[src/rtl/sr_latch_driver.sv]
// Command front-end for an SR latch: turns set/reset requests into clean,
// non-overlapping s/r pulses with dead time and checks the latch feedback.
//
// state | meaning
// IDLE  | s=r=0, req_ready=1, waiting for a command
// PULSE | driving s (cmd=1) or r (cmd=0) for PULSE_W cycles
// DEAD  | s=r=0 for DEAD_W cycles, feedback sampled on the last edge
module sr_latch_driver #(
  parameter int PULSE_W = 4,
  parameter int DEAD_W  = 2,
  parameter int CNT_W   = 8
) (
  input  logic             clk,
  input  logic             rst_n,
  input  logic             req_valid,
  input  logic             req_set,
  output logic             req_ready,
  output logic             s,
  output logic             r,
  input  logic             q_fb,
  input  logic             qn_fb,
  output logic             busy,
  output logic             exp_q,
  output logic             fault,
  input  logic             fault_clr,
  output logic [CNT_W-1:0] cmd_cnt
);

  localparam int TMAX = (PULSE_W > DEAD_W) ? PULSE_W : DEAD_W;
  localparam int TW   = (TMAX > 1) ? $clog2(TMAX) : 1;
  localparam logic [TW-1:0] PULSE_LOAD = TW'(PULSE_W - 1);
  localparam logic [TW-1:0] DEAD_LOAD  = TW'(DEAD_W - 1);

  typedef enum logic [1:0] {
    IDLE  = 2'd0,
    PULSE = 2'd1,
    DEAD  = 2'd2
  } state_t;

  state_t        state;
  logic          cmd;
  logic [TW-1:0] tmr;
  logic          accept;
  logic          sample;
  logic          fb_bad;

  assign req_ready = (state == IDLE);
  assign busy      = (state != IDLE);
  assign accept    = req_valid & req_ready;
  assign sample    = (state == DEAD) && (tmr == '0);

  // A healthy latch shows q == cmd with qn its complement; q == qn is never valid.
  assign fb_bad = (q_fb != cmd) | (qn_fb != ~cmd) | (q_fb == qn_fb);

  always_ff @(posedge clk or negedge rst_n) begin
    if (!rst_n) begin
      state   <= IDLE;
      cmd     <= 1'b0;
      tmr     <= '0;
      s       <= 1'b0;
      r       <= 1'b0;
      exp_q   <= 1'b0;
      fault   <= 1'b0;
      cmd_cnt <= '0;
    end else begin
      // A new mismatch on the same edge as a clear keeps the flag set.
      if (fault_clr)
        fault <= 1'b0;
      if (sample && fb_bad)
        fault <= 1'b1;

      case (state)
        IDLE: begin
          s <= 1'b0;
          r <= 1'b0;
          if (accept) begin
            cmd     <= req_set;
            exp_q   <= req_set;
            cmd_cnt <= cmd_cnt + 1'b1;
            tmr     <= PULSE_LOAD;
            s       <= req_set;
            r       <= ~req_set;
            state   <= PULSE;
          end
        end
        PULSE: begin
          if (tmr == '0) begin
            s     <= 1'b0;
            r     <= 1'b0;
            tmr   <= DEAD_LOAD;
            state <= DEAD;
          end else begin
            tmr <= tmr - 1'b1;
          end
        end
        DEAD: begin
          s <= 1'b0;
          r <= 1'b0;
          if (tmr == '0)
            state <= IDLE;
          else
            tmr <= tmr - 1'b1;
        end
        default: begin
          s     <= 1'b0;
          r     <= 1'b0;
          state <= IDLE;
        end
      endcase
    end
  end

endmodule

[config.mk]
export PLATFORM = asap7
export DESIGN_NAME = sr_latch_driver
export DESIGN_NICKNAME = d
export VERILOG_FILES = /design/src/rtl/sr_latch_driver.sv
export SDC_FILE = /design/constraint.sdc
export NUM_CORES = 1
export LEC_CHECK = 0
export ABC_AREA = 1
export BUFFER_PORTS_ARGS = -buffer_cell BUFx4_ASAP7_75t_R
export CAP_MARGIN = 20
export CORE_MARGIN = 1
export CORE_UTILIZATION = 40
export CORNER = BC
export CTS_BUF_LIST = BUFx8_ASAP7_75t_R
export DETAILED_ROUTE_END_ITERATION = 12
export PLACE_DENSITY = 0.63
export SLEW_MARGIN = 10
export SYNTH_ARGS = -nofsm -noshare
export SYNTH_HDL_FRONTEND = slang
export SYNTH_SLANG_ARGS = --single-unit
export TNS_END_PERCENT = 100
[constraint.sdc]
# times in ps, capacitances in fF
create_clock -name clk -period 200 [get_ports clk]
set_input_delay 30 -clock clk [delete_from_list [all_inputs] [get_ports clk]]
set_output_delay 30 -clock clk [all_outputs]
set_load 0.5 [all_outputs]
==> results of run 1 <==
-- stage by stage --
step	hold slack (ps)	instance area, um^2	worst slack, ps
after floorplan	13.10	14.04	48.42
after global placement	39.55	17.31	45.65
after detailed placement	39.50	17.31	42.85
after CTS	0.06123	18.01	25.27
after global routing	0.01497	18.01	22.50
final	-0.2056	18.01	25.87
-- sequential cells by signal (all words and copies together) (netlist names) --
name	count
s	1
cmd_cnt	8
cmd	1
fault	1
tmr	2
state	2
r	1
-- logic make-up (layout without fill, tap and decap cells) --
group	Yosys count	in the layout	synth area share
AND/OR/NAND/NOR	38	38	0.3268
buffers and inverters	22	46	0.07190
flip-flops	16	16	0.4532
AO/OA/AOI/OAI	14	14	0.1089
XOR/XNOR	3	3	0.03595
other	1	16	0.003268
-- layout by cell type, fill, tap and decap left out, drive strengths merged, types with 2 or more instances in the layout --
cell type  synthesis  layout
NAND2              8       8
NOR3               5       5
AOI21              5       5
DFFASRHQN         16      16
AND2               4       4
XOR2               3       3
NOR2              18      18
AND3               2       2
INV               22      22
OA21               2       2
BUF                0      24
AO21               6       6
TIEHI              1      16
-- worst register-to-register path: cells and delay by family (launching register included) --
family	cells	stage delay (ps)
DFF	1	63
xor gates and xnor gates	1	28
and+or+nand+nor	2	55
-- power groups by stage --
stage	registers (mW)	logic, mW	clock network (mW)
final	0.280	0.382	0.132
after CTS	0.281	0.387	0.134
after floorplan	0.278	0.269	0
after detailed placement	0.284	0.386	0
after global routing	0.285	0.402	0.136
after global placement	0.282	0.383	0
-- cell type report --
class | instances | area, um^2
Clock buffer | 4 | 0.6998
Fill cell | 176 | 14.45
Inverter | 22 | 0.9623
Multi-Input combinational cell | 55 | 6.313
Sequential cell | 16 | 6.065
Tap cell | 42 | 1.225
Tie cell | 16 | 0.6998
Timing Repair Buffer | 20 | 2.041
-- metal layers --
metal	part of all wire	track usage	vias up
M3	0.46	0.08459	39
M7	0	0	-
M1	-	-	341
M2	0.41	0.09750	474
M4	0.077	0.02241	13
M6	0	0	0
M5	0.043	0.02180	0
-- final timing paths --
| check | end |
|---|---|
| hold / removal | cmd_cnt[5]$_DFFE_PN0P_ |
| setup reg to reg | cmd_cnt[4]$_DFFE_PN0P_ |
| setup / recovery | req_ready |
| max in group asynchronous | tmr[0]$_DFFE_PN0P_ |
| min in group clk | s$_DFFE_PN0P_ |
| hold reg to reg | cmd_cnt[5]$_DFFE_PN0P_ |
==> run summary, run 1 <==
Max Root-Sink Buffers - 2
Clock Latency Late Sink - 33 ps
Initial DRT Pass Iterations - 2
post-CTS sizing - 0
GRT Total Usage - 0.04553
total number of vias - 867
Distinct cells, synth - 18
Die X - 7.784 um
PwrDens - 44100 nW/um^2
Initial DRC Count - 1
Starting Density - 0.4124
commonest cells in the netlist - INVx1, DFFASRHQNx1, NOR2x1, AO21x1, NAND2x1
Req. time, crit path - 170 ps
Yosys reg bits - 16
CTS Hold Bufs - 0
Setup Buffers After CTS - 0
Critical Path Start Type - flop
crit path DAT - 144 ps
grt ovf - 0
dominant cell type by area after synthesis - DFFASRHQNx1
most common cell in the synthesized netlist - INVx1
fin nets - 141
Die Area - 60.59 um^2
M4 wire length - 16 um
Setup Crit Path Kind - reg2out
failing checks - hold timing
Sw Ratio - 0.3783
Synth-to-Final Area Change - 34.54%
Design Power - 794.1 uW
die height - 7.784 um
net switching power - 300.4 uW
cells on worst reg2reg path - 3
M3 WL - 96 um
total CTS buffers - 3
Crit path max-delay family - flip-flops
Max Cap Viol - 0
Clock Tree Root - BUFx8
Core Region - 32.46 um^2
WHS - -0.2056 ps
slowest CP cell - DFFASRHQNx1
Mapped Avg Cell Area - 0.1424 um^2
worst-margin pin slew - 56.61 ps
# setup viols final - 0
Comb power frac - 0.482
post-synthesis sequential area ratio - 0.4532
maximum fanout along the worst path - 5
synthesized instance count - 94
P_leak - 8.766 nW
Hold Violations, Final - 1
share of cells above drive strength 1 - 0.3008
worst hold-check path type - in2async
wire length of the first global-routing pass - 339 um
outcome - complete, but fails checks
# IOs - 21
Internal Power - 493.7 uW
buffer and inverter count on the worst path - 2
fmax - 5743 MHz
Top FF cell, synth - DFFASRHQNx1
routed wire length - 207 um
H-tree lvl count - 1
clk_skew - 1.607 ps
VDD IR max - 16980 uV
DR vias/cell - 4.954
FP Rows - 21
Finished Layout Cells - 175
cell area after synthesis - 13.38 um^2
post-layout util - 0.5548
DP HPWL - 169.2 um
routability cong. - 0.4786
minimum clock period - 174.1 ps
RSZ-0062 raised after global routing - no
largest net degree at the start of global routing - 17
Clk pin slew, worst setup/hold paths - 11 ps
fraction of registers with async set/reset - 1.000
Cell Count Post-Placement - 171
worst r2r src - state[1]$_DFFE_PN0P_
clk sinks - 16
WL per Instance - 1.183 um
Rel. slew slack - 0.8231
Synth top area share - 0.4532
Buffers on Ports - 20
clock power share - 0.166
Critical path origin - state[1]$_DFFE_PN0P_
Final Slew Violations - 0
drt drc - 0
CP peak stage delay - 63 ps
CTS tree - built
setup slack, reg-to-reg - 41 ps
setup TNS - 0 ps
vias in the first global route - 824
Setup crit end kind - output port
critical path cell sequence - NAND2x2, INVx1, BUFx4
Seq pwr share - 0.353
Crit. path cell count - 3
fin crit share - 0.8707
Yosys warning count - 1
WL M2 - 85 um
top cells by area, synth - DFFASRHQNx1, NOR2x1, INVx1
ant diodes - 0
Routed Antenna Nets - 0
No activity file was read; power rests on OpenSTA's default activity.
==> inputs of run 2 (changes only) <==
- CAP_MARGIN: 20 -> not set
- CELL_PAD_IN_SITES_DETAIL_PLACEMENT: not set -> 1
- CELL_PAD_IN_SITES_GLOBAL_PLACEMENT: not set -> 1
- PLACE_DENSITY: 0.63 -> 0.75
==> run summary, run 2 (synthesis gave the netlist of run 1 again) <==
# setup viols final - 0
Die Area - 60.59 um^2
largest net degree at the start of global routing - 17
Clock Tree Root - BUFx8
Setup Crit Path Kind - reg2out
FP Rows - 21
fillers - 227
total number of vias - 852
Req. time, crit path - 170 ps
drt drc - 0
Die X - 7.784 um
fin crit share - 0.8686
setup slack, reg-to-reg - 41 ps
Initial DRT Pass Iterations - 2
share of cells above drive strength 1 - 0.2955
Critical Path Start Type - flop
Clk pin slew, worst setup/hold paths - 10 ps
fin nets - 141
RSZ-0062 raised after global routing - no
setup TNS - 0 ps
post-layout util - 0.5494
Buffers on Ports - 20
H-tree lvl count - 1
Core Region - 32.46 um^2
Clock Latency Late Sink - 33 ps
M4 wire length - 14 um
Setup Buffers After CTS - 0
ant diodes - 0
WL per Instance - 1.264 um
vias in the first global route - 865
Setup crit end kind - output port
wire length of the first global-routing pass - 371 um
WL M2 - 90 um
CP peak stage delay - 61 ps
VDD IR max - 15720 uV
largest reg by FF count - cmd_cnt
post-CTS sizing - 0
routability cong. - 0.4823
PwrDens - 43270 nW/um^2
Synth-to-Final Area Change - 33.23%
outcome - complete, but fails checks
Final WS setup - 26.27 ps
die height - 7.784 um
maximum fanout along the worst path - 4
# IOs - 21
Top Layer Used - M5
Hold Violations, Final - 1
worst r2r src - state[1]$_DFFE_PN0P_
crit path DAT - 144 ps
total CTS buffers - 3
Initial DRC Count - 8
Starting Density - 0.4124
biggest regs - cmd_cnt x8, state x2, tmr x2
Max Cap Viol - 0
P_leak - 8.614 nW
minimum clock period - 173.7 ps
clk sinks - 16
clk_skew - 1.169 ps
routed wire length - 220 um
grt ovf - 0
flip-flop count of the largest register after layout - 8
failing checks - hold timing
CTS Hold Bufs - 0
worst-margin pin slew - 56.18 ps
CTS tree - built
WHS - -0.2001 ps
fmax - 5756 MHz
GRT Total Usage - 0.04895
pre-CTS WS - 42.38 ps
DR vias/cell - 4.897
slowest CP cell - DFFASRHQNx1
worst hold-check path type - in2async
Max Root-Sink Buffers - 2
Final Slew Violations - 0
most frequent cells in the layout - INVx1, BUFx4, DFFASRHQNx1, TIEHIx1, NOR2x1
Routed Antenna Nets - 0
DP HPWL - 182.8 um
Rel. slew slack - 0.8244
most common cell after layout, fill and taps aside - INVx1
M3 WL - 110 um
worst reg2reg path endpoint - cmd_cnt[4]$_DFFE_PN0P_
critical path cell sequence - NAND2x2, INVx1, BUFx4
cells on worst reg2reg path - 3
## run 2: changes by cell type in the layout (fill, tap and decap cells not counted), sizes merged
| cell | delta |
|---|---|
| BUF | -1 |
## run 2: cell type report
class	count	area, um^2	share of cell area
Multi-Input combinational cell	55	6.313	0.3540
Sequential cell	16	6.065	0.3401
Timing Repair Buffer	20	2.041	0.1145
Tap cell	42	1.225	0.06868
Inverter	22	0.9623	0.05397
Tie cell	16	0.6998	0.03925
Clock buffer	3	0.5249	0.02944
## run 2: worst max-delay path, delay by kind of cell, from the launching register on
family / cells / cell delay, ps
flip-flops: 1 / 61
AND/OR/NAND/NOR: 1 / 23
buffers and inverters: 2 / 26
## run 2: worst max-delay path by stage
stage	start	end	slack, ps
after floorplan	state[1]$_DFFE_PN0P_	cmd_cnt[4]$_DFFE_PN0P_	48
after global placement	state[1]$_DFFE_PN0P_	cmd_cnt[4]$_DFFE_PN0P_	46
after detailed placement	state[1]$_DFFE_PN0P_	cmd_cnt[4]$_DFFE_PN0P_	42
after CTS	state[0]$_DFFE_PN0P_	req_ready	26
after global routing	state[0]$_DFFE_PN0P_	req_ready	23
final	state[0]$_DFFE_PN0P_	req_ready	26
## run 2: per-layer routing
layer / global-route usage / up-vias
M7: 0 / -
M6: 0 / 0
M5: 0.01381 / 0
M4: 0.02101 / 13
M3: 0.09591 / 38
M2: 0.1101 / 461
M1: - / 340
## run 2: per-stage QoR
step	total power [mW]	cells	cell area, um^2
floorplan	0.5466	109	14.04
global placement	0.6660	171	17.31
detailed placement	0.6725	171	17.31
CTS	0.7791	174	17.83
global route	0.8003	174	17.83
finish	0.7715	174	17.83
## run 2: where the power goes
part           internal (mW)  switching, mW  leakage (nW)
clock network         0.0680         0.0393         0.457
registers              0.202         0.0798          1.84
logic                  0.202          0.181          6.32
total                  0.472          0.300          8.61
==> inputs of run 3 (changes only) <==
--- a/config.mk
+++ b/config.mk
@@ -11,9 +11,9 @@
 export CELL_PAD_IN_SITES_GLOBAL_PLACEMENT = 1
 export CORE_MARGIN = 1
-export CORE_UTILIZATION = 40
+export CORE_UTILIZATION = 25
 export CORNER = BC
 export CTS_BUF_LIST = BUFx8_ASAP7_75t_R
 export DETAILED_ROUTE_END_ITERATION = 12
-export PLACE_DENSITY = 0.75
+export PLACE_DENSITY = 0.52
 export SLEW_MARGIN = 10
 export SYNTH_ARGS = -nofsm -noshare
==> constraint.sdc (replaced) <==
# times in ps, capacitances in fF
create_clock -name clk -period 200 [get_ports clk]
set_input_delay 10 -clock clk [delete_from_list [all_inputs] [get_ports clk]]
set_output_delay 10 -clock clk [all_outputs]
set_load 0.5 [all_outputs]
==> run summary, run 3 (synthesis gave the netlist of run 1 again) <==
outcome - complete, no violations
routed wire length - 252 um
fin nets - 144
worst-margin pin slew - 56.48 ps
biggest regs - cmd_cnt x8, state x2, tmr x2
Seq pwr share - 0.362
fmax - 6311 MHz
maximum fanout along the worst path - 6
Initial DRT Pass Iterations - 3
Die Area - 86.79 um^2
Internal Power - 472.6 uW
total number of vias - 887
M2 Usage GRT - 0.07941
Die X - 9.316 um
drt drc - 0
WHS Path Cells - 3
PwrDens - 42340 nW/um^2
Comb power frac - 0.498
FP Rows - 26
clk_skew - 0.9721 ps
Buffers on Ports - 20
Hold Violations, Final - 0
Starting Density - 0.2615
Max Cap Viol - 0
WHS - 0.2243 ps
largest reg by FF count - cmd_cnt
Setup Crit Path Kind - reg2reg
DR vias/cell - 4.743
vias in the first global route - 872
cells on worst reg2reg path - 3
VDD IR max - 5565 uV
minimum clock period - 158.4 ps
Setup Buffers After CTS - 0
GRT Total Usage - 0.03750
DP HPWL - 199.4 um
most common cell after layout, fill and taps aside - INVx1
routability cong. - 0.4875
post-route cell area - 18.34 um^2
die height - 9.316 um
grt ovf - 0
Core Region - 51.18 um^2
largest net degree at the start of global routing - 17
Final Slew Violations - 0
# IOs - 21
Max Root-Sink Buffers - 2
RSZ-0062 raised after global routing - no
clock power share - 0.140
Clock Tree Root - BUFx8
Initial DRC Count - 14
gr busiest metal - M2
total CTS buffers - 3
Final WS setup - 41.55 ps
# setup viols final - 0
H-tree lvl count - 1
CTS tree - built
Rel. slew slack - 0.8235
Clock Latency Late Sink - 33 ps
dpl cell area - 17.60 um^2
P_leak - 8.745 nW
global-route M4 utilization - 0.01688
crit path DAT - 179 ps
fin crit share - 0.7922
WL per Instance - 1.348 um
net switching power - 304.0 uW
Clk pin slew, worst setup/hold paths - 10 ps
flip-flop count of the largest register after layout - 8
pre-CTS WS - 41.99 ps
wire length of the first global-routing pass - 408 um
most frequent cells in the layout - INVx1, BUFx4, DFFASRHQNx1, TIEHIx1, NOR2x1
Req. time, crit path - 220 ps
Sw Ratio - 0.3914
ant diodes - 0
Setup crit end kind - flop
Synth-to-Final Area Change - 37.04%
share of cells above drive strength 1 - 0.3111
setup TNS - 0 ps
clk sinks - 16
Routed Antenna Nets - 0
M3 GRT Util - 0.07094
worst hold-check path type - in2reg
Critical Path Start Type - flop
[run 3: cell count changes in the layout (fill, tap and decap cells not counted), sizes merged]
cell,before,now
BUF,23,26
[run 3: cell type report]
type	count	area, um^2
fill	293	32.83
clock buffer	3	0.5249
tap	52	1.516
inverter	22	0.9623
multi-input combinational	55	6.313
tie	16	0.6998
sequential	16	6.065
timing repair buffer	23	2.260
[run 3: power groups by stage]
stage          Combinational [mW]  Sequential [mW]  Clock, mW
2_1_floorplan               0.269            0.278          0
3_3_place_gp                0.388            0.284          0
5_1_grt                     0.407            0.287      0.114
6_report                    0.387            0.281      0.108
3_5_place_dp                0.390            0.284          0
4_1_cts                     0.393            0.282      0.111
[run 3: what timing repair did]
action,4_1_cts,5_1_grt
hold endpoints to repair,17,0
resized for setup,0,0
endpoints found under the setup margin,0,0
hold buffers,3,0
[run 3: final timing paths]
kind / startpoint / endpoint / slack [ps]
worst max-delay path: state[1]$_DFFE_PN0P_ / cmd_cnt[4]$_DFFE_PN0P_ / 42
worst min-delay path: fault_clr / fault$_DFFE_PN0P_ / 0.2
worst max register to register: state[1]$_DFFE_PN0P_ / cmd_cnt[4]$_DFFE_PN0P_ / 42
worst min register to register: cmd_cnt[5]$_DFFE_PN0P_ / cmd_cnt[5]$_DFFE_PN0P_ / 44
max in group asynchronous: rst_n / cmd_cnt[6]$_DFFE_PN0P_ / 178
min in group asynchronous: rst_n / tmr[0]$_DFFE_PN0P_ / 10
[run 3: through the flow]
step | utilization | total power [mW] | instances
after floorplan | - | 0.5466 | 109
after global placement | 0.3439 | 0.6721 | 181
after detailed placement | 0.3439 | 0.6747 | 181
after CTS | 0.3584 | 0.7862 | 187
after global routing | 0.3584 | 0.8081 | 187
final | 0.3584 | 0.7766 | 187
[run 3: routing by layer]
| layer | part of all wire | up-vias | wire [um] |
|---|---|---|---|
| M2 | 0.40 | 488 | 102 |
| M5 | 0.044 | 0 | 11 |
| M7 | 0 | - | 0 |
| M4 | 0.063 | 15 | 16 |
| M6 | 0 | 0 | 0 |
| M1 | - | 346 | - |
| M3 | 0.48 | 38 | 121 |
[run 3: critical path, cell delays in order (launching register included)]
cell	delay (ps)
DFFASRHQNx1	63
NAND3x2	31
NOR2x1	23
XOR2x2	28
